### src/rtl/heq_pkg.sv
`default_nettype none
// +--------------------------------------------------------------------------+
// | heq_pkg : shared state encoding, width helpers and defaults for the      |
// |           histogram-equalisation scale divider. Rev 1.0                  |
// +--------------------------------------------------------------------------+
package heq_pkg;

  typedef enum logic [1:0] {
    IDLE = 2'd0,
    LOAD = 2'd1,
    ITER = 2'd2,
    DONE = 2'd3
  } heq_state_t;

  localparam int DEF_NUM_PIX = 307200;

  function automatic int num_w(input int cdf_w, input int lpow);
    return cdf_w + lpow;
  endfunction

  function automatic int level_max(input int lpow);
    return (1 << lpow) - 1;
  endfunction

endpackage
`default_nettype wire

### src/rtl/heq_div_core.sv
`default_nettype none
// +--------------------------------------------------------------------------+
// | heq_div_core : restoring divider, one quotient bit per clock.            |
// | Rev 1.0                                                                  |
// +--------------------------------------------------------------------------+
module heq_div_core #(
  parameter int NUM_W = 40,
  parameter int DEN_W = 32
) (
  input  logic             clk,
  input  logic             reset,
  input  logic             start,
  input  logic [NUM_W-1:0] dividend,
  input  logic [DEN_W-1:0] divisor,
  output logic             busy,
  output logic             done,
  output logic [NUM_W-1:0] quotient,
  output logic [DEN_W-1:0] remainder
);

  localparam int CNT_W = $clog2(NUM_W + 1);

  logic [NUM_W-1:0] r_num;
  logic [NUM_W-1:0] r_quo;
  logic [DEN_W-1:0] r_rem;
  logic [DEN_W-1:0] r_den;
  logic [CNT_W-1:0] r_cnt;
  logic             r_busy;

  logic [DEN_W:0]   w_trial;
  logic [DEN_W:0]   w_diff;
  logic             w_fit;

  assign w_trial = {r_rem, r_num[NUM_W-1]};
  assign w_fit   = (w_trial >= {1'b0, r_den});
  assign w_diff  = w_trial - {1'b0, r_den};

  always_ff @(posedge clk or posedge reset) begin
    if (reset) begin
      r_num  <= '0;
      r_quo  <= '0;
      r_rem  <= '0;
      r_den  <= '0;
      r_cnt  <= '0;
      r_busy <= 1'b0;
    end else if (start) begin
      r_num  <= dividend;
      r_den  <= divisor;
      r_rem  <= '0;
      r_quo  <= '0;
      r_cnt  <= CNT_W'(NUM_W);
      r_busy <= 1'b1;
    end else if (r_busy) begin
      r_num <= r_num << 1;
      r_quo <= {r_quo[NUM_W-2:0], w_fit};
      r_rem <= w_fit ? w_diff[DEN_W-1:0] : w_trial[DEN_W-1:0];
      r_cnt <= r_cnt - CNT_W'(1);
      if (r_cnt == CNT_W'(1)) r_busy <= 1'b0;
    end
  end

  // done flags the final step so the caller can move on in lock-step with it
  assign done      = r_busy && (r_cnt == CNT_W'(1));
  assign busy      = r_busy;
  assign quotient  = r_quo;
  assign remainder = r_rem;

endmodule
`default_nettype wire

### src/rtl/heq_scale_divider.sv
`default_nettype none
// +--------------------------------------------------------------------------+
// | heq_scale_divider : maps a CDF value to an equalised grey level with     |
// | handshakes, optional rounding, saturation and divide-by-zero flag. Rev 1.0|
// +--------------------------------------------------------------------------+
module heq_scale_divider
  import heq_pkg::*;
#(
  parameter int CDF_W   = 32,
  parameter int LPOW    = 8,
  parameter int NUM_PIX = DEF_NUM_PIX,
  parameter int ROUND   = 0,
  parameter int TAG_W   = 8
) (
  input  logic             clk,
  input  logic             reset,
  input  logic             in_valid,
  output logic             in_ready,
  input  logic [CDF_W-1:0] cdf_in,
  input  logic [CDF_W-1:0] cdf_min,
  input  logic [TAG_W-1:0] in_tag,
  output logic             out_valid,
  input  logic             out_ready,
  output logic [LPOW-1:0]  g_out,
  output logic [TAG_W-1:0] out_tag,
  output logic             div_err
);

  localparam int               NUM_W     = num_w(CDF_W, LPOW);
  localparam logic [CDF_W-1:0] PIX       = CDF_W'(NUM_PIX);
  localparam logic [NUM_W:0]   LMAX_EXT  = (NUM_W+1)'(level_max(LPOW));

  heq_state_t       r_state;
  logic [NUM_W-1:0] r_num;
  logic [CDF_W-1:0] r_den;
  logic [TAG_W-1:0] r_tag;

  logic [CDF_W-1:0] w_d;
  logic [NUM_W-1:0] w_num;
  logic [CDF_W-1:0] w_den;
  logic             w_start;
  logic             w_core_busy;
  logic             w_core_done;
  logic [NUM_W-1:0] w_quo;
  logic [CDF_W-1:0] w_rem;
  logic             w_up;
  logic [NUM_W:0]   w_qr;
  logic [LPOW-1:0]  w_sat;

  // numerator = d * (2^LPOW - 1), formed at full width so nothing is lost
  assign w_d   = (cdf_in >= cdf_min) ? (cdf_in - cdf_min) : '0;
  assign w_num = {w_d, {LPOW{1'b0}}} - NUM_W'(w_d);
  assign w_den = (cdf_min >= PIX) ? '0 : (PIX - cdf_min);

  assign w_start = (r_state == LOAD) && (r_den != '0);

  heq_div_core #(
    .NUM_W (NUM_W),
    .DEN_W (CDF_W)
  ) u_div (
    .clk       (clk),
    .reset     (reset),
    .start     (w_start),
    .dividend  (r_num),
    .divisor   (r_den),
    .busy      (w_core_busy),
    .done      (w_core_done),
    .quotient  (w_quo),
    .remainder (w_rem)
  );

  assign w_up  = (ROUND != 0) && ({w_rem, 1'b0} >= {1'b0, r_den});
  assign w_qr  = {1'b0, w_quo} + (NUM_W+1)'(w_up);
  assign w_sat = (w_qr > LMAX_EXT) ? LMAX_EXT[LPOW-1:0] : w_qr[LPOW-1:0];

  assign in_ready = (r_state == IDLE);

  always_ff @(posedge clk or posedge reset) begin
    if (reset) begin
      r_state   <= IDLE;
      r_num     <= '0;
      r_den     <= '0;
      r_tag     <= '0;
      out_valid <= 1'b0;
      g_out     <= '0;
      out_tag   <= '0;
      div_err   <= 1'b0;
    end else begin
      case (r_state)
        IDLE: begin
          if (in_valid) begin
            r_num   <= w_num;
            r_den   <= w_den;
            r_tag   <= in_tag;
            r_state <= LOAD;
          end
        end
        LOAD: begin
          div_err <= (r_den == '0);
          r_state <= (r_den == '0) ? DONE : ITER;
        end
        ITER: begin
          if (w_core_done || !w_core_busy) r_state <= DONE;
        end
        DONE: begin
          // first DONE cycle registers the result; afterwards hold until taken
          if (!out_valid) begin
            g_out     <= div_err ? '0 : w_sat;
            out_tag   <= r_tag;
            out_valid <= 1'b1;
          end else if (out_ready) begin
            out_valid <= 1'b0;
            r_state   <= IDLE;
          end
        end
        default: r_state <= IDLE;
      endcase
    end
  end

endmodule
`default_nettype wire

### config.mk
export PLATFORM = asap7
export DESIGN_NAME = heq_scale_divider
export DESIGN_NICKNAME = d
export VERILOG_FILES = /design/src/rtl/heq_pkg.sv /design/src/rtl/heq_div_core.sv /design/src/rtl/heq_scale_divider.sv
export SDC_FILE = /design/constraint.sdc
export NUM_CORES = 1
export LEC_CHECK = 0
export ABC_CLOCK_PERIOD_IN_PS = 650
export BUFFER_PORTS_ARGS = -buffer_cell BUFx2_ASAP7_75t_R
export CORE_MARGIN = 0.5
export CORE_UTILIZATION = 45
export CORNER = TC
export DETAILED_ROUTE_END_ITERATION = 10
export GPL_ROUTABILITY_DRIVEN = 0
export GPL_TIMING_DRIVEN = 0
export PLACE_DENSITY_LB_ADDON = 0.12
export SLEW_MARGIN = 10
export SYNTH_ARGS = -nofsm -noshare
export SYNTH_HDL_FRONTEND = slang
export SYNTH_SLANG_ARGS = --single-unit
### constraint.sdc
# times in ps, capacitances in fF
create_clock -name clk -period 650 [get_ports clk]
set_input_delay 32.5 -clock clk [delete_from_list [all_inputs] [get_ports clk]]
set_output_delay 32.5 -clock clk [all_outputs]
set_load 3 [all_outputs]
### asap7_excerpts/config.mk
# From asap7/config.mk (excerpt)
# A value set with ?= is a default, which the design's own settings replace.
export DONT_USE_CELLS          = *x1p*_ASAP7* *xp*_ASAP7*
export DONT_USE_CELLS          += SDF* ICG*
export MIN_ROUTING_LAYER       ?= M2
export MIN_CLK_ROUTING_LAYER   ?= M4
export MAX_ROUTING_LAYER       ?= M7
### asap7_excerpts/tech.lef
# From asap7/lef/asap7_tech_1x_201209.lef (excerpt)
LAYER M2
  TYPE ROUTING ;
  DIRECTION HORIZONTAL ;
  WIDTH 0.018 ;
  PITCH 0.045 0.036 ;
END M2
LAYER M3
  TYPE ROUTING ;
  DIRECTION VERTICAL ;
  PITCH 0.036 ;
  WIDTH 0.018 ;
END M3
LAYER M4
  TYPE ROUTING ;
  DIRECTION HORIZONTAL ;
  PITCH 0.048 ;
  WIDTH 0.024 ;
END M4
LAYER M5
  TYPE ROUTING ;
  DIRECTION VERTICAL ;
  PITCH 0.048 ;
  WIDTH 0.024 ;
END M5
LAYER M6
  TYPE ROUTING ;
  DIRECTION HORIZONTAL ;
  PITCH 0.064 ;
  WIDTH 0.032 ;
END M6
LAYER M7
  TYPE ROUTING ;
  DIRECTION VERTICAL ;
  PITCH 0.064 ;
  WIDTH 0.032 ;
  TYPE ROUTING ;
  DIRECTION VERTICAL ;
END M7
# From asap7/lef/asap7sc7p5t_28_R_1x_220121a.lef (excerpt)
SITE asap7sc7p5t
  CLASS CORE ;
  SIZE 0.054 BY 0.270 ;
END asap7sc7p5t
### asap7_excerpts/setRC.tcl
# From asap7/setRC.tcl (excerpt)
# Resistance in kohm and capacitance in fF, per um of wire. Final timing uses extracted values instead.
set_layer_rc -layer M2 -resistance 4.62311E-02 -capacitance 1.84542E-01
set_layer_rc -layer M3 -resistance 3.63251E-02 -capacitance 1.53955E-01
set_layer_rc -layer M4 -resistance 2.03083E-02 -capacitance 1.89434E-01
set_layer_rc -layer M5 -resistance 1.93005E-02 -capacitance 1.71593E-01
set_layer_rc -layer M6 -resistance 1.18619E-02 -capacitance 1.76146E-01
set_layer_rc -layer M7 -resistance 1.25311E-02 -capacitance 1.47030E-01
set_wire_rc -signal -resistance 3.23151E-02 -capacitance 1.73323E-01
set_wire_rc -clock -resistance 5.13971E-02 -capacitance 1.44549E-01
### asap7_excerpts/cells.lib
/* An excerpt, not the whole library; the values are those that the flow read. Cells: for some kinds
   of gate, the type with the most total area after synthesis of run 1. Some cells of the worst
   setup path after synthesis of run 1 are included. Delay tables are given for some arcs of that
   path, cut to the rows and columns near its slews and loads. Of an arc's conditions, only those
   that set its delay on the path are kept. All files have the units and conditions of the first.
   Other cells, attributes and tables are omitted. */
/* asap7/lib/NLDM/asap7sc7p5t_AO_RVT_TT_nldm_211120.lib.gz */
library (asap7sc7p5t_AO_RVT_TT_nldm_211120) {
  delay_model : table_lookup;
  capacitive_load_unit (1,ff);
  leakage_power_unit : "1pW";
  time_unit : "1ps";
  voltage_unit : "1V";
  nom_temperature : 25;
  nom_voltage : 0.7;
  operating_conditions (PVT_0P7V_25C) {
    process : 1;
    temperature : 25;
    voltage : 0.7;
  }
  lu_table_template (delay_template_7x7_x1) {
    variable_1 : input_net_transition;
    variable_2 : total_output_net_capacitance;
  }
  cell (AO21x1_ASAP7_75t_R) {
    area : 0.08748;
    leakage_power () {
      value : 121.333;
    }
    pin (Y) {
      direction : output;
      function : "(A1 * A2) + (B)";
    }
    pin (A1) {
      direction : input;
      capacitance : 0.556025;
      rise_capacitance : 0.556025;
      fall_capacitance : 0.547479;
    }
    pin (A2) {
      direction : input;
      capacitance : 0.57002;
      rise_capacitance : 0.57002;
      fall_capacitance : 0.56961;
    }
    pin (B) {
      direction : input;
      capacitance : 0.570737;
      rise_capacitance : 0.56451;
      fall_capacitance : 0.570737;
    }
  }
  cell (AOI21x1_ASAP7_75t_R) {
    area : 0.11664;
    pin (Y) {
      direction : output;
      function : "(!A1 * !B) + (!A2 * !B)";
      timing () {
        related_pin : "A1";
        timing_sense : negative_unate;
        timing_type : combinational;
        cell_fall (delay_template_7x7_x1) {
          index_1 ("20, 40");
          index_2 ("2.88, 5.76");
          values ( \
            "19.2206, 27.3657", \
            "25.0564, 34.2292" \
          );
        }
      }
    }
    pin (A1) {
      direction : input;
      capacitance : 1.11252;
      rise_capacitance : 1.09883;
      fall_capacitance : 1.11252;
    }
    pin (A2) {
      direction : input;
      capacitance : 0.963289;
      rise_capacitance : 0.963289;
      fall_capacitance : 0.962465;
    }
    pin (B) {
      direction : input;
      capacitance : 1.13437;
      rise_capacitance : 1.13437;
      fall_capacitance : 1.1324;
    }
  }
}
/* asap7/lib/NLDM/asap7sc7p5t_INVBUF_RVT_TT_nldm_220122.lib.gz */
library (asap7sc7p5t_INVBUF_RVT_TT_nldm_211120) {
  lu_table_template (delay_template_7x7_x1) {
    variable_1 : input_net_transition;
    variable_2 : total_output_net_capacitance;
  }
  cell (BUFx3_ASAP7_75t_R) {
    area : 0.08748;
    pin (Y) {
      direction : output;
      function : "A";
      timing () {
        related_pin : "A";
        timing_sense : positive_unate;
        timing_type : combinational;
        cell_fall (delay_template_7x7_x1) {
          index_1 ("10, 20");
          index_2 ("2.88, 5.76, 11.52");
          values ( \
            "20.5664, 24.3236, 30.9962", \
            "24.2364, 27.9728, 34.4761" \
          );
        }
      }
    }
    pin (A) {
      direction : input;
      capacitance : 0.62959;
      rise_capacitance : 0.62959;
      fall_capacitance : 0.629566;
    }
  }
}
/* asap7/lib/NLDM/asap7sc7p5t_OA_RVT_TT_nldm_211120.lib.gz */
library (asap7sc7p5t_OA_RVT_TT_nldm_211120) {
  lu_table_template (delay_template_7x7_x1) {
    variable_1 : input_net_transition;
    variable_2 : total_output_net_capacitance;
  }
  cell (OA21x2_ASAP7_75t_R) {
    area : 0.10206;
    pin (Y) {
      direction : output;
      function : "(A1 * B) + (A2 * B)";
      timing () {
        related_pin : "A2";
        timing_sense : positive_unate;
        timing_type : combinational;
        cell_fall (delay_template_7x7_x1) {
          index_1 ("10, 20");
          index_2 ("1.44, 2.88");
          values ( \
            "25.1128, 28.5773", \
            "28.2634, 31.7266" \
          );
        }
      }
    }
    pin (A1) {
      direction : input;
      capacitance : 0.554684;
      rise_capacitance : 0.547145;
      fall_capacitance : 0.554684;
    }
    pin (A2) {
      direction : input;
      capacitance : 0.584891;
      rise_capacitance : 0.583924;
      fall_capacitance : 0.584891;
    }
    pin (B) {
      direction : input;
      capacitance : 0.572654;
      rise_capacitance : 0.572654;
      fall_capacitance : 0.565111;
    }
  }
}
/* asap7/lib/NLDM/asap7sc7p5t_SEQ_RVT_TT_nldm_220123.lib */
library (asap7sc7p5t_SEQ_RVT_TT_nldm_220123) {
  cell (DFFASRHQNx1_ASAP7_75t_R) {
    area : 0.37908;
    leakage_power () {
      value : 288.555;
    }
    pin (QN) {
      direction : output;
      function : "IQN";
    }
    pin (CLK) {
      direction : input;
      capacitance : 0.462899;
      rise_capacitance : 0.462899;
      fall_capacitance : 0.461096;
    }
    pin (D) {
      direction : input;
      capacitance : 0.561679;
      rise_capacitance : 0.561679;
      fall_capacitance : 0.558755;
    }
    pin (RESETN) {
      direction : input;
      capacitance : 0.73979;
      rise_capacitance : 0.73979;
      fall_capacitance : 0.737324;
    }
    pin (SETN) {
      direction : input;
      capacitance : 1.07945;
      rise_capacitance : 1.07724;
      fall_capacitance : 1.07945;
    }
    ff (IQN,IQNN) {
      clear : "!SETN";
      clocked_on : "CLK";
      next_state : "!D";
      preset : "!RESETN";
    }
  }
}
/* asap7/lib/NLDM/asap7sc7p5t_SIMPLE_RVT_TT_nldm_211120.lib.gz */
library (asap7sc7p5t_SIMPLE_RVT_TT_nldm_211120) {
  lu_table_template (delay_template_7x7_x1) {
    variable_1 : input_net_transition;
    variable_2 : total_output_net_capacitance;
  }
  cell (AND4x1_ASAP7_75t_R) {
    area : 0.10206;
    pin (Y) {
      direction : output;
      function : "(A * B * C * D)";
      timing () {
        related_pin : "C";
        timing_sense : positive_unate;
        timing_type : combinational;
        cell_fall (delay_template_7x7_x1) {
          index_1 ("10, 20");
          index_2 ("0.72, 1.44");
          values ( \
            "17.2999, 20.0304", \
            "20.7976, 23.5052" \
          );
        }
      }
    }
    pin (A) {
      direction : input;
      capacitance : 0.59462;
      rise_capacitance : 0.593463;
      fall_capacitance : 0.59462;
    }
    pin (B) {
      direction : input;
      capacitance : 0.552521;
      rise_capacitance : 0.552521;
      fall_capacitance : 0.541169;
    }
    pin (C) {
      direction : input;
      capacitance : 0.549304;
      rise_capacitance : 0.549304;
      fall_capacitance : 0.53609;
    }
    pin (D) {
      direction : input;
      capacitance : 0.567779;
      rise_capacitance : 0.567779;
      fall_capacitance : 0.554802;
    }
  }
  cell (MAJx2_ASAP7_75t_R) {
    area : 0.13122;
    pin (Y) {
      direction : output;
      function : "(A * B) + (A * C) + (B * C)";
      timing () {
        related_pin : "C";
        timing_sense : positive_unate;
        timing_type : combinational;
        when : "(!A * B)";
        cell_fall (delay_template_7x7_x1) {
          index_1 ("10, 20, 40");
          index_2 ("1.44, 2.88");
          values ( \
            "28.7274, 32.2831", \
            "31.6061, 35.1627", \
            "36.8218, 40.3671" \
          );
        }
      }
    }
    pin (A) {
      direction : input;
      capacitance : 0.597618;
      rise_capacitance : 0.597254;
      fall_capacitance : 0.597618;
    }
    pin (B) {
      direction : input;
      capacitance : 1.12771;
      rise_capacitance : 1.11877;
      fall_capacitance : 1.12771;
    }
    pin (C) {
      direction : input;
      capacitance : 0.95901;
      rise_capacitance : 0.95901;
      fall_capacitance : 0.958178;
    }
  }
  cell (NAND2x1_ASAP7_75t_R) {
    area : 0.08748;
    pin (Y) {
      direction : output;
      function : "(!A) + (!B)";
      timing () {
        related_pin : "A";
        timing_sense : negative_unate;
        timing_type : combinational;
        cell_rise (delay_template_7x7_x1) {
          index_1 ("10, 20, 40");
          index_2 ("1.44, 2.88, 5.76");
          values ( \
            "15.154, 20.9162, 32.3863", \
            "18.7545, 24.5881, 36.0576", \
            "25.3203, 32.1452, 43.7216" \
          );
        }
      }
    }
    pin (A) {
      direction : input;
      capacitance : 0.990183;
      rise_capacitance : 0.990183;
      fall_capacitance : 0.953971;
    }
    pin (B) {
      direction : input;
      capacitance : 0.990331;
      rise_capacitance : 0.988843;
      fall_capacitance : 0.990331;
    }
  }
  cell (OR3x1_ASAP7_75t_R) {
    area : 0.08748;
    pin (Y) {
      direction : output;
      function : "(A) + (B) + (C)";
      timing () {
        related_pin : "A";
        timing_sense : positive_unate;
        timing_type : combinational;
        cell_fall (delay_template_7x7_x1) {
          index_1 ("5, 10, 20, 40");
          index_2 ("1.44, 2.88, 5.76");
          values ( \
            "29.3404, 35.2803, 45.5561", \
            "30.3813, 36.3023, 46.604", \
            "33.2429, 39.1567, 49.4658", \
            "38.7962, 44.7739, 55.0552" \
          );
        }
      }
    }
    pin (A) {
      direction : input;
      capacitance : 0.591509;
      rise_capacitance : 0.591509;
      fall_capacitance : 0.589412;
    }
    pin (B) {
      direction : input;
      capacitance : 0.553062;
      rise_capacitance : 0.541743;
      fall_capacitance : 0.553062;
    }
    pin (C) {
      direction : input;
      capacitance : 0.553348;
      rise_capacitance : 0.540973;
      fall_capacitance : 0.553348;
    }
  }
  cell (XNOR2x2_ASAP7_75t_R) {
    area : 0.16038;
    leakage_power () {
      value : 236.537;
    }
    pin (Y) {
      direction : output;
      function : "(A * B) + (!A * !B)";
    }
    pin (A) {
      direction : input;
      capacitance : 0.972655;
      rise_capacitance : 0.968393;
      fall_capacitance : 0.972655;
    }
    pin (B) {
      direction : input;
      capacitance : 0.940348;
      rise_capacitance : 0.940348;
      fall_capacitance : 0.83577;
    }
  }
}
Cells and area after synthesis of run 1, for the excerpt's cell types.
Cells by type: DFFASRHQNx1 (count 225, area 85.293 µm²); XNOR2x2 (count 119, area 19.085 µm²); AO21x1 (count 180, area 15.746 µm²); NAND2x1 (count 154, area 13.472 µm²); OA21x2 (count 101, area 10.308 µm²); MAJx2 (count 40, area 5.249 µm²); AND4x1 (count 45, area 4.593 µm²); OR3x1 (count 47, area 4.112 µm²); AOI21x1 (count 32, area 3.732 µm²); BUFx3 (count 9, area 0.787 µm²); other types (40) (count 1053, area 105.399 µm²); all cells (count 2005, area 267.776 µm²).

Worst setup path after synthesis of run 1, arc by arc. Ideal clock, no wire load.

Kind: input port to flip-flop. Input arrival: 32.5 ps.

Arc by arc: BUFx2 (pins A -> Y, edges rise -> rise, input transition 0.0 ps, fanout 7, output load 4.74 fF, cell delay 22.6 ps); AND2x2 (pins A -> Y, edges rise -> rise, input transition 24.6 ps, fanout 1, output load 1.49 fF, cell delay 24.2 ps); FAx1 (pins CI -> CON, edges rise -> fall, input transition 12.3 ps, fanout 2, output load 1.79 fF, cell delay 22.8 ps); MAJx2 (pins C -> Y, edges fall -> fall, input transition 36.9 ps, fanout 2, output load 1.54 fF, cell delay 36.3 ps); OA21x2 (pins A2 -> Y, edges fall -> fall, input transition 12.6 ps, fanout 3, output load 2.05 fF, cell delay 27.4 ps); OA211x2 (pins A2 -> Y, edges fall -> fall, input transition 13.4 ps, fanout 1, output load 1.20 fF, cell delay 33.2 ps); BUFx6f (pins A -> Y, edges fall -> fall, input transition 14.8 ps, fanout 7, output load 5.52 fF, cell delay 21.4 ps); OAI21x1 (pins A2 -> Y, edges fall -> rise, input transition 11.0 ps, fanout 4, output load 3.31 fF, cell delay 22.1 ps); AOI21x1 (pins A1 -> Y, edges rise -> fall, input transition 36.7 ps, fanout 6, output load 3.72 fF, cell delay 26.7 ps); OA21x2 (pins A1 -> Y, edges fall -> fall, input transition 33.2 ps, fanout 5, output load 3.09 fF, cell delay 34.6 ps); BUFx3 (pins A -> Y, edges fall -> fall, input transition 17.2 ps, fanout 10, output load 6.08 fF, cell delay 27.3 ps); BUFx2 (pins A -> Y, edges fall -> fall, input transition 18.2 ps, fanout 10, output load 6.11 fF, cell delay 32.0 ps); BUFx2 (pins A -> Y, edges fall -> fall, input transition 24.9 ps, fanout 10, output load 5.61 fF, cell delay 33.4 ps); NAND2x1 (pins A -> Y, edges fall -> rise, input transition 23.4 ps, fanout 1, output load 1.82 fF, cell delay 21.5 ps); FAx1 (pins A -> CON, edges rise -> fall, input transition 25.3 ps, fanout 3, output load 2.01 fF, cell delay 27.5 ps); AO21x1 (pins B -> Y, edges fall -> fall, input transition 39.2 ps, fanout 1, output load 0.57 fF, cell delay 28.1 ps); OA21x2 (pins B -> Y, edges fall -> fall, input transition 11.2 ps, fanout 1, output load 0.91 fF, cell delay 18.0 ps); OA221x2 (pins A2 -> Y, edges fall -> fall, input transition 9.6 ps, fanout 1, output load 0.58 fF, cell delay 35.3 ps); OA21x2 (pins A2 -> Y, edges fall -> fall, input transition 10.8 ps, fanout 2, output load 1.04 fF, cell delay 24.4 ps); OA211x2 (pins A2 -> Y, edges fall -> fall, input transition 10.0 ps, fanout 2, output load 1.59 fF, cell delay 33.3 ps); OR3x1 (pins A -> Y, edges fall -> fall, input transition 16.1 ps, fanout 2, output load 1.65 fF, cell delay 33.0 ps); AND4x1 (pins C -> Y, edges fall -> fall, input transition 18.2 ps, fanout 1, output load 0.88 fF, cell delay 20.8 ps); AOI211x1 (pins B -> Y, edges fall -> rise, input transition 9.8 ps, fanout 1, output load 0.56 fF, cell delay 13.2 ps).

Arrival time: 651.7 ps. Data required time: 621.9 ps. Slack: -29.7 ps.

==> results.json, run 1 <==
{
  "critPathArrivalTime_ps": 690,
  "vias": 20000,
  "crit_family": "compound AO/OA/AOI/OAI gates",
  "num_antenna_cells": 0,
  "crit_path_end_kind": "flop",
  "ant_nets": 0,
  "p_per_area_mw_per_mm2": 6570,
  "most-common-layout-cells": "DFFASRHQNx1, TIEHIx1, BUFx2",
  "setup_viol": 0,
  "period_minus_slack_ps": 631,
  "place_ws_ps": -53.2,
  "max_freq_ghz": 1.59,
  "cts_tree": "built",
  "grtUsageTotal_pct": 11.3,
  "wire_per_inst_um": 2.40,
  "final-hold-violation-count": 0,
  "drc": 0,
  "max-slew-margin-rel_pct": 48.1,
  "synthFlopType": "DFFASRHQNx1",
  "critPathLaunchType": "input pin",
  "path_max_fanout": 10,
  "grt_pass1_vias": 17800,
  "area_delta_synth_final_pct": 12.1,
  "clockBufferDepth": 3,
  "grt_max_degree": 90,
  "slowest_stage": "OA21x2",
  "rrSetupSlack_ps": 19,
  "tightest_slew_ps": 166,
  "drt-total-wl_um": 6170,
  "power.share.sequential_pct": 28.6,
  "firstDrtPassIters": 4,
  "drive_gt1_share_pct": 38.9,
  "rows": 90,
  "cp.required_ps": 709,
  "rsz0062_at_grt": "no",
  "crit_type": "input pin to flop",
  "cap_viol_max_count": 0,
  "crit_chain": "BUFx2 > BUFx3 > AND2x4 > FAx1 > MAJx2 > OA21x2 > OA211x2 > BUFx6f > OAI21x1 > AOI21x1 > OA21x2 > BUFx6f > BUFx12f > BUFx6f > AND2x2 > FAx1 > AO21x1 > OA21x2 > OA221x2 > OA21x2 > OA211x2 > OR3x1 > AND4x1 > AOI211x1",
  "root_buffer": "BUFx8",
  "total_power_w": 0.00197,
  "hold_slack_ps": 4.22,
  "skew_ps": 7.09,
  "switching_share_pct": 37.5,
  "startpoint": "cdf_min[0]",
  "cpPeakStageDelay_ps": 43,
  "synth-warning-count": 1,
  "cts_inserted_buffers": 15,
  "die_h_um": 25.4,
  "p_clk_share_pct": 16.0,
  "path_buf_inv": 6,
  "r2r-end": "u_div.remainder[28]$_DFFE_PP0P_",
  "outcome": "completed",
  "htree_levels": 1,
  "power.internal_w": 0.00123,
  "power.switching_w": 0.000738,
  "clock_sinks": 225,
  "clk_pin_slew_ps": 15,
  "drtIter0Drc": 434,
  "r2r_cells": 18,
  "port_buffers": 87,
  "nNetsFinal": 2465,
  "r2r_start": "u_div.r_num[39]$_DFFE_PP0P_",
  "leakage_nw": 241,
  "ys_seq_area_share_pct": 31.9,
  "clk_latency_ps": 82,
  "async_flop_share_pct": 100,
  "grt_pass1_wl_um": 9520,
  "fillCellCount": 3169,
  "io_pins": 95,
  "dpl.cell_count": 2498,
  "post_drt_via_cell_ratio": 7.76,
  "dp_hpwl_um": 4910,
  "final_cells": 2573,
  "ir_drop_mv": 2.18,
  "core_area_sq_um": 590,
  "die_x_um": 25.4,
  "setup_ws_ps": 19.2,
  "overflow": 0,
  "drv_slew": 0,
  "die_area_sq_um": 645,
  "crit_end": "r_num[34]$_DFFE_PP0P_",
  "initial_core_util_pct": 45.3,
  "synth.cell_area_sq_um": 268,
  "synthCells": 2005,
  "post-route-util_pct": 50.8,
  "period_share_pct": 97.1,
  "cpMostUsedCell": "OA21x2",
  "synth_cell_types": 50,
  "path_depth": 24,
  "avgSynthCellArea_sq_um": 0.134,
  "comb_power_share_pct": 55.3,
  "ys_ff_latch": 225,
  "hold_path.class": "input pin to flop"
}
-- cell usage after synthesis (all sizes together), types with 17 or more instances --
master	number	share of area, %
AOI211	27	1.8
MAJ	40	2.0
XOR2	35	2.1
AO21	181	5.9
BUF	96	2.7
AOI21	32	1.4
OAI21	31	1.4
INV	204	3.3
OAI22	22	1.2
OA21	101	3.8
AND4	45	1.7
AND3	82	2.7
OA211	119	5.2
NAND2	154	5.0
XNOR2	124	7.5
OR3	47	1.5
AO22	17	0.84
OR2	67	2.2
NOR2	60	2.0
AO32	28	1.2
OR4	21	0.81
AND2	133	4.4
AO31	20	1.7
DFFASRHQN	225	32
-- layer usage --
layer,GRT usage (%),vias up,wire (um)
M5,1.02,0,60
M3,25.5,885,3300
M6,0,0,0
M2,27.0,11400,2430
M1,-,7582,-
M4,1.01,62,373
M7,0,-,0
-- metrics by stage --
step | cell area (sq um) | setup TNS, ps
after CTS | 300 | 0
after floorplan | 278 | 0
after global placement | 290 | -249
after detailed placement | 291 | -261
after global routing | 300 | 0
final | 300 | 0
-- repair_timing --
action / in CTS / in global routing
setup endpoints to repair: 4 / 3
setup buffers: 4 / 7
gates cloned: 0 / 0
hold buffers: 39 / 0
endpoints found under the hold margin: 90 / 0
gates resized for setup: 2 / 0
pin swaps: 2 / 8
-- tightest hold or removal path, delay by kind of cell --
| family | cells | cell delay [ps] |
|---|---|---|
| buffers and inverters | 2 | 34 |
| AOI/OAI and AO/OA | 1 | 25 |
| and+or+nand+nor | 1 | 9 |
-- cells by family (layout without fill, tap and decap cells) --
family	count (synthesis)	in the layout	synth area share [%]
AOI/OAI and AO/OA	627	627	27.8
xor gates and xnor gates	159	159	9.55
adders and majority gates	44	44	2.27
buffers and inverters	300	464	6.06
DFF	225	225	31.9
other	1	225	0.0163
and+or+nand+nor	649	649	22.4
-- final cells by class --
type / instances / area (sq um) / area share (%)
buffer: 96 / 7.63 / 2.54
multi-input combinational: 1479 / 166 / 55.4
sequential: 225 / 85.3 / 28.4
tie: 225 / 9.84 / 3.28
timing repair buffer: 139 / 11.0 / 3.67
clock inverter: 3 / 0.569 / 0.189
tap: 180 / 5.25 / 1.75
inverter: 204 / 9.05 / 3.02
clock buffer: 22 / 5.19 / 1.73
-- power by group through the flow --
stage                     Clock, W  Combinational, W  Sequential (W)
after floorplan                  0          0.000948        0.000561
after global placement           0           0.00106        0.000573
after detailed placement         0           0.00107        0.000572
after CTS                 0.000320           0.00108        0.000565
after global routing      0.000333           0.00114        0.000570
final                     0.000316           0.00109        0.000564
-- worst min path at each step --
stage / slack [ps] / end / depth (start not counted) / start
after floorplan: 43 / r_tag[0]$_DFFE_PP0P_ / 1 / in_tag[0]
after global placement: 56 / u_div.remainder[31]$_DFFE_PP0P_ / 1 / u_div.remainder[31]$_DFFE_PP0P_
after detailed placement: 54 / u_div.remainder[14]$_DFFE_PP0P_ / 2 / reset
after CTS: 0.6 / r_den[10]$_DFFE_PP0P_ / 4 / cdf_min[10]
after global routing: 0.6 / r_den[6]$_DFFE_PP0P_ / 4 / cdf_min[6]
final: 4 / r_den[10]$_DFFE_PP0P_ / 4 / cdf_min[10]
-- state kept, by name (all words and copies together) (netlist names), 2 cells and up --
signal,flops
out_tag,8
r_tag,8
r_num,40
u_div.remainder,32
u_div.r_num,40
r_state,2
g_out,8
u_div.r_den,19
r_den,19
u_div.quotient,40
u_div.r_cnt,6
Note: power is estimated with default switching activity, not from simulation.
==> inputs of run 2 (changes only) <==
- REMOVE_ABC_BUFFERS: default -> 1
==> results.json, run 2 (synthesis gave the netlist of run 1 again) <==
{
  "overflow": 0,
  "outcome": "completed",
  "grtUsageTotal_pct": 10.3,
  "most-common-layout-cells": "DFFASRHQNx1, TIEHIx1, INVx1",
  "htree_levels": 1,
  "clk_latency_ps": 85,
  "die_h_um": 25.4,
  "p_per_area_mw_per_mm2": 6530,
  "max-slew-margin-rel_pct": 17.5,
  "cp.required_ps": 728,
  "cts_inserted_buffers": 15,
  "firstDrtPassIters": 4,
  "drt-total-wl_um": 5610,
  "drtIter0Drc": 423,
  "post_drt_via_cell_ratio": 7.71,
  "critPathArrivalTime_ps": 706,
  "final-hold-violation-count": 0,
  "grt_pass1_vias": 17400,
  "final_cells": 2520,
  "crit_type": "flop to flop",
  "clockBufferDepth": 3,
  "num_antenna_cells": 0,
  "dpl.cell_count": 2442,
  "cap_viol_max_count": 0,
  "root_buffer": "BUFx8",
  "die_x_um": 25.4,
  "ant_nets": 0,
  "path_max_fanout": 22,
  "period_minus_slack_ps": 628,
  "max_freq_ghz": 1.59,
  "grt_max_degree": 53,
  "hold_path.class": "input pin to flop",
  "cts_tree": "built",
  "grt_pass1_wl_um": 8920,
  "placed_area_sq_um": 289,
  "drc": 0,
  "area_delta_synth_final_pct": 11.6,
  "crit_path_end_kind": "flop",
  "die_area_sq_um": 645,
  "clk_pin_slew_ps": 18,
  "tightest_slew_ps": 264,
  "clock_sinks": 225,
  "ir_drop_mv": 2.45,
  "fillCellCount": 3142,
  "dp_hpwl_um": 4300,
  "initial_core_util_pct": 45.3,
  "skew_ps": 8.48,
  "wire_per_inst_um": 2.23,
  "critPathLaunchType": "flop",
  "drv_slew": 0,
  "vias": 19400,
  "port_buffers": 94,
  "leakage_nw": 244,
  "period_share_pct": 96.7,
  "core_area_sq_um": 590,
  "setup_viol": 0,
  "fin_area_sq_um": 299,
  "drive_gt1_share_pct": 37.6,
  "rows": 90,
  "io_pins": 95,
  "nNetsFinal": 2415
}
run 2: final timing paths:
| path | start | cells after the start | to | slack, ps |
|---|---|---|---|---|
| max in group asynchronous | reset | 7 | r_num[38]$_DFFE_PP0P_ | 514 |
| worst min register to register | u_div.remainder[31]$_DFFE_PP0P_ | 1 | u_div.remainder[31]$_DFFE_PP0P_ | 57 |
| min in group asynchronous | reset | 5 | u_div.remainder[25]$_DFFE_PP0P_ | 6 |
| worst max register to register | u_div.r_num[39]$_DFFE_PP0P_ | 18 | u_div.remainder[21]$_DFFE_PP0P_ | 22 |
| worst max-delay path | u_div.r_num[39]$_DFFE_PP0P_ | 18 | u_div.remainder[21]$_DFFE_PP0P_ | 22 |
| worst min-delay path | cdf_min[5] | 4 | r_den[5]$_DFFE_PP0P_ | 5 |
run 2: stage by stage:
stage                     setup TNS, ps  worst slack [ps]  util (%)  hold slack [ps]  power (W)
after floorplan                  -24319              -356         -             39.2    0.00149
after global placement           -99336              -631      47.8             56.3    0.00161
after detailed placement           -814             -63.7      49.0             51.2    0.00163
after CTS                             0              2.05      50.6            0.187    0.00196
after global routing            -0.0540           -0.0540      50.6             1.66    0.00203
final                                 0              21.6      50.6             5.46    0.00195
run 2: timing repair:
item | 4_1_cts | 5_1_grt
resized for setup | 2 | 2
endpoints found under the hold margin | 49 | 0
pin swaps | 10 | 7
setup endpoints to repair | 24 | 17
hold buffers | 47 | 0
setup buffers | 6 | 2
gates cloned | 0 | 1
run 2: final cells by class:
type                       count  area (sq um)  area share (%)
multi-input combinational   1480           166            55.7
sequential                   225          85.3            28.5
timing repair buffer         184          17.7            5.93
tie                          225          9.84            3.29
inverter                     204          9.04            3.02
tap                          180          5.25            1.76
clock buffer                  19          5.06            1.69
clock inverter                 3         0.321           0.107
run 2: worst max-delay path, cell delays in order (launching register included):
cell and delay, ps:
DFFASRHQNx1 75, AND2x2 33, FAx1 26, INVx1 20, FAx1 36, OR2x2 32
AOI221x1 22, OA31x2 32, OR5x1 47, NAND2x1 18, AO21x1 26, MAJx2 30
MAJx2 26, OR4x2 52, AND2x2 38, AND3x1 27, XNOR2x2 35, AO21x1 19
AND2x2 20
run 2: power breakdown:
| group | leakage [nW] | internal, W | switching [W] |
|---|---|---|---|
| sequential | 34.5 | 0.000482 | 0.0000927 |
| combinational | 201 | 0.000575 | 0.000486 |
| clock | 8.25 | 0.000166 | 0.000148 |
run 2: per-layer routing:
| layer | vias to the layer above | GRT usage [%] | wire length [um] |
|---|---|---|---|
| M1 | 7482 | - | - |
| M2 | 11100 | 27.3 | 2460 |
| M3 | 746 | 20.5 | 2730 |
| M4 | 69 | 1.19 | 332 |
| M5 | 0 | 1.28 | 87 |
| M6 | 0 | 0 | 0 |
| M7 | - | 0 | 0 |
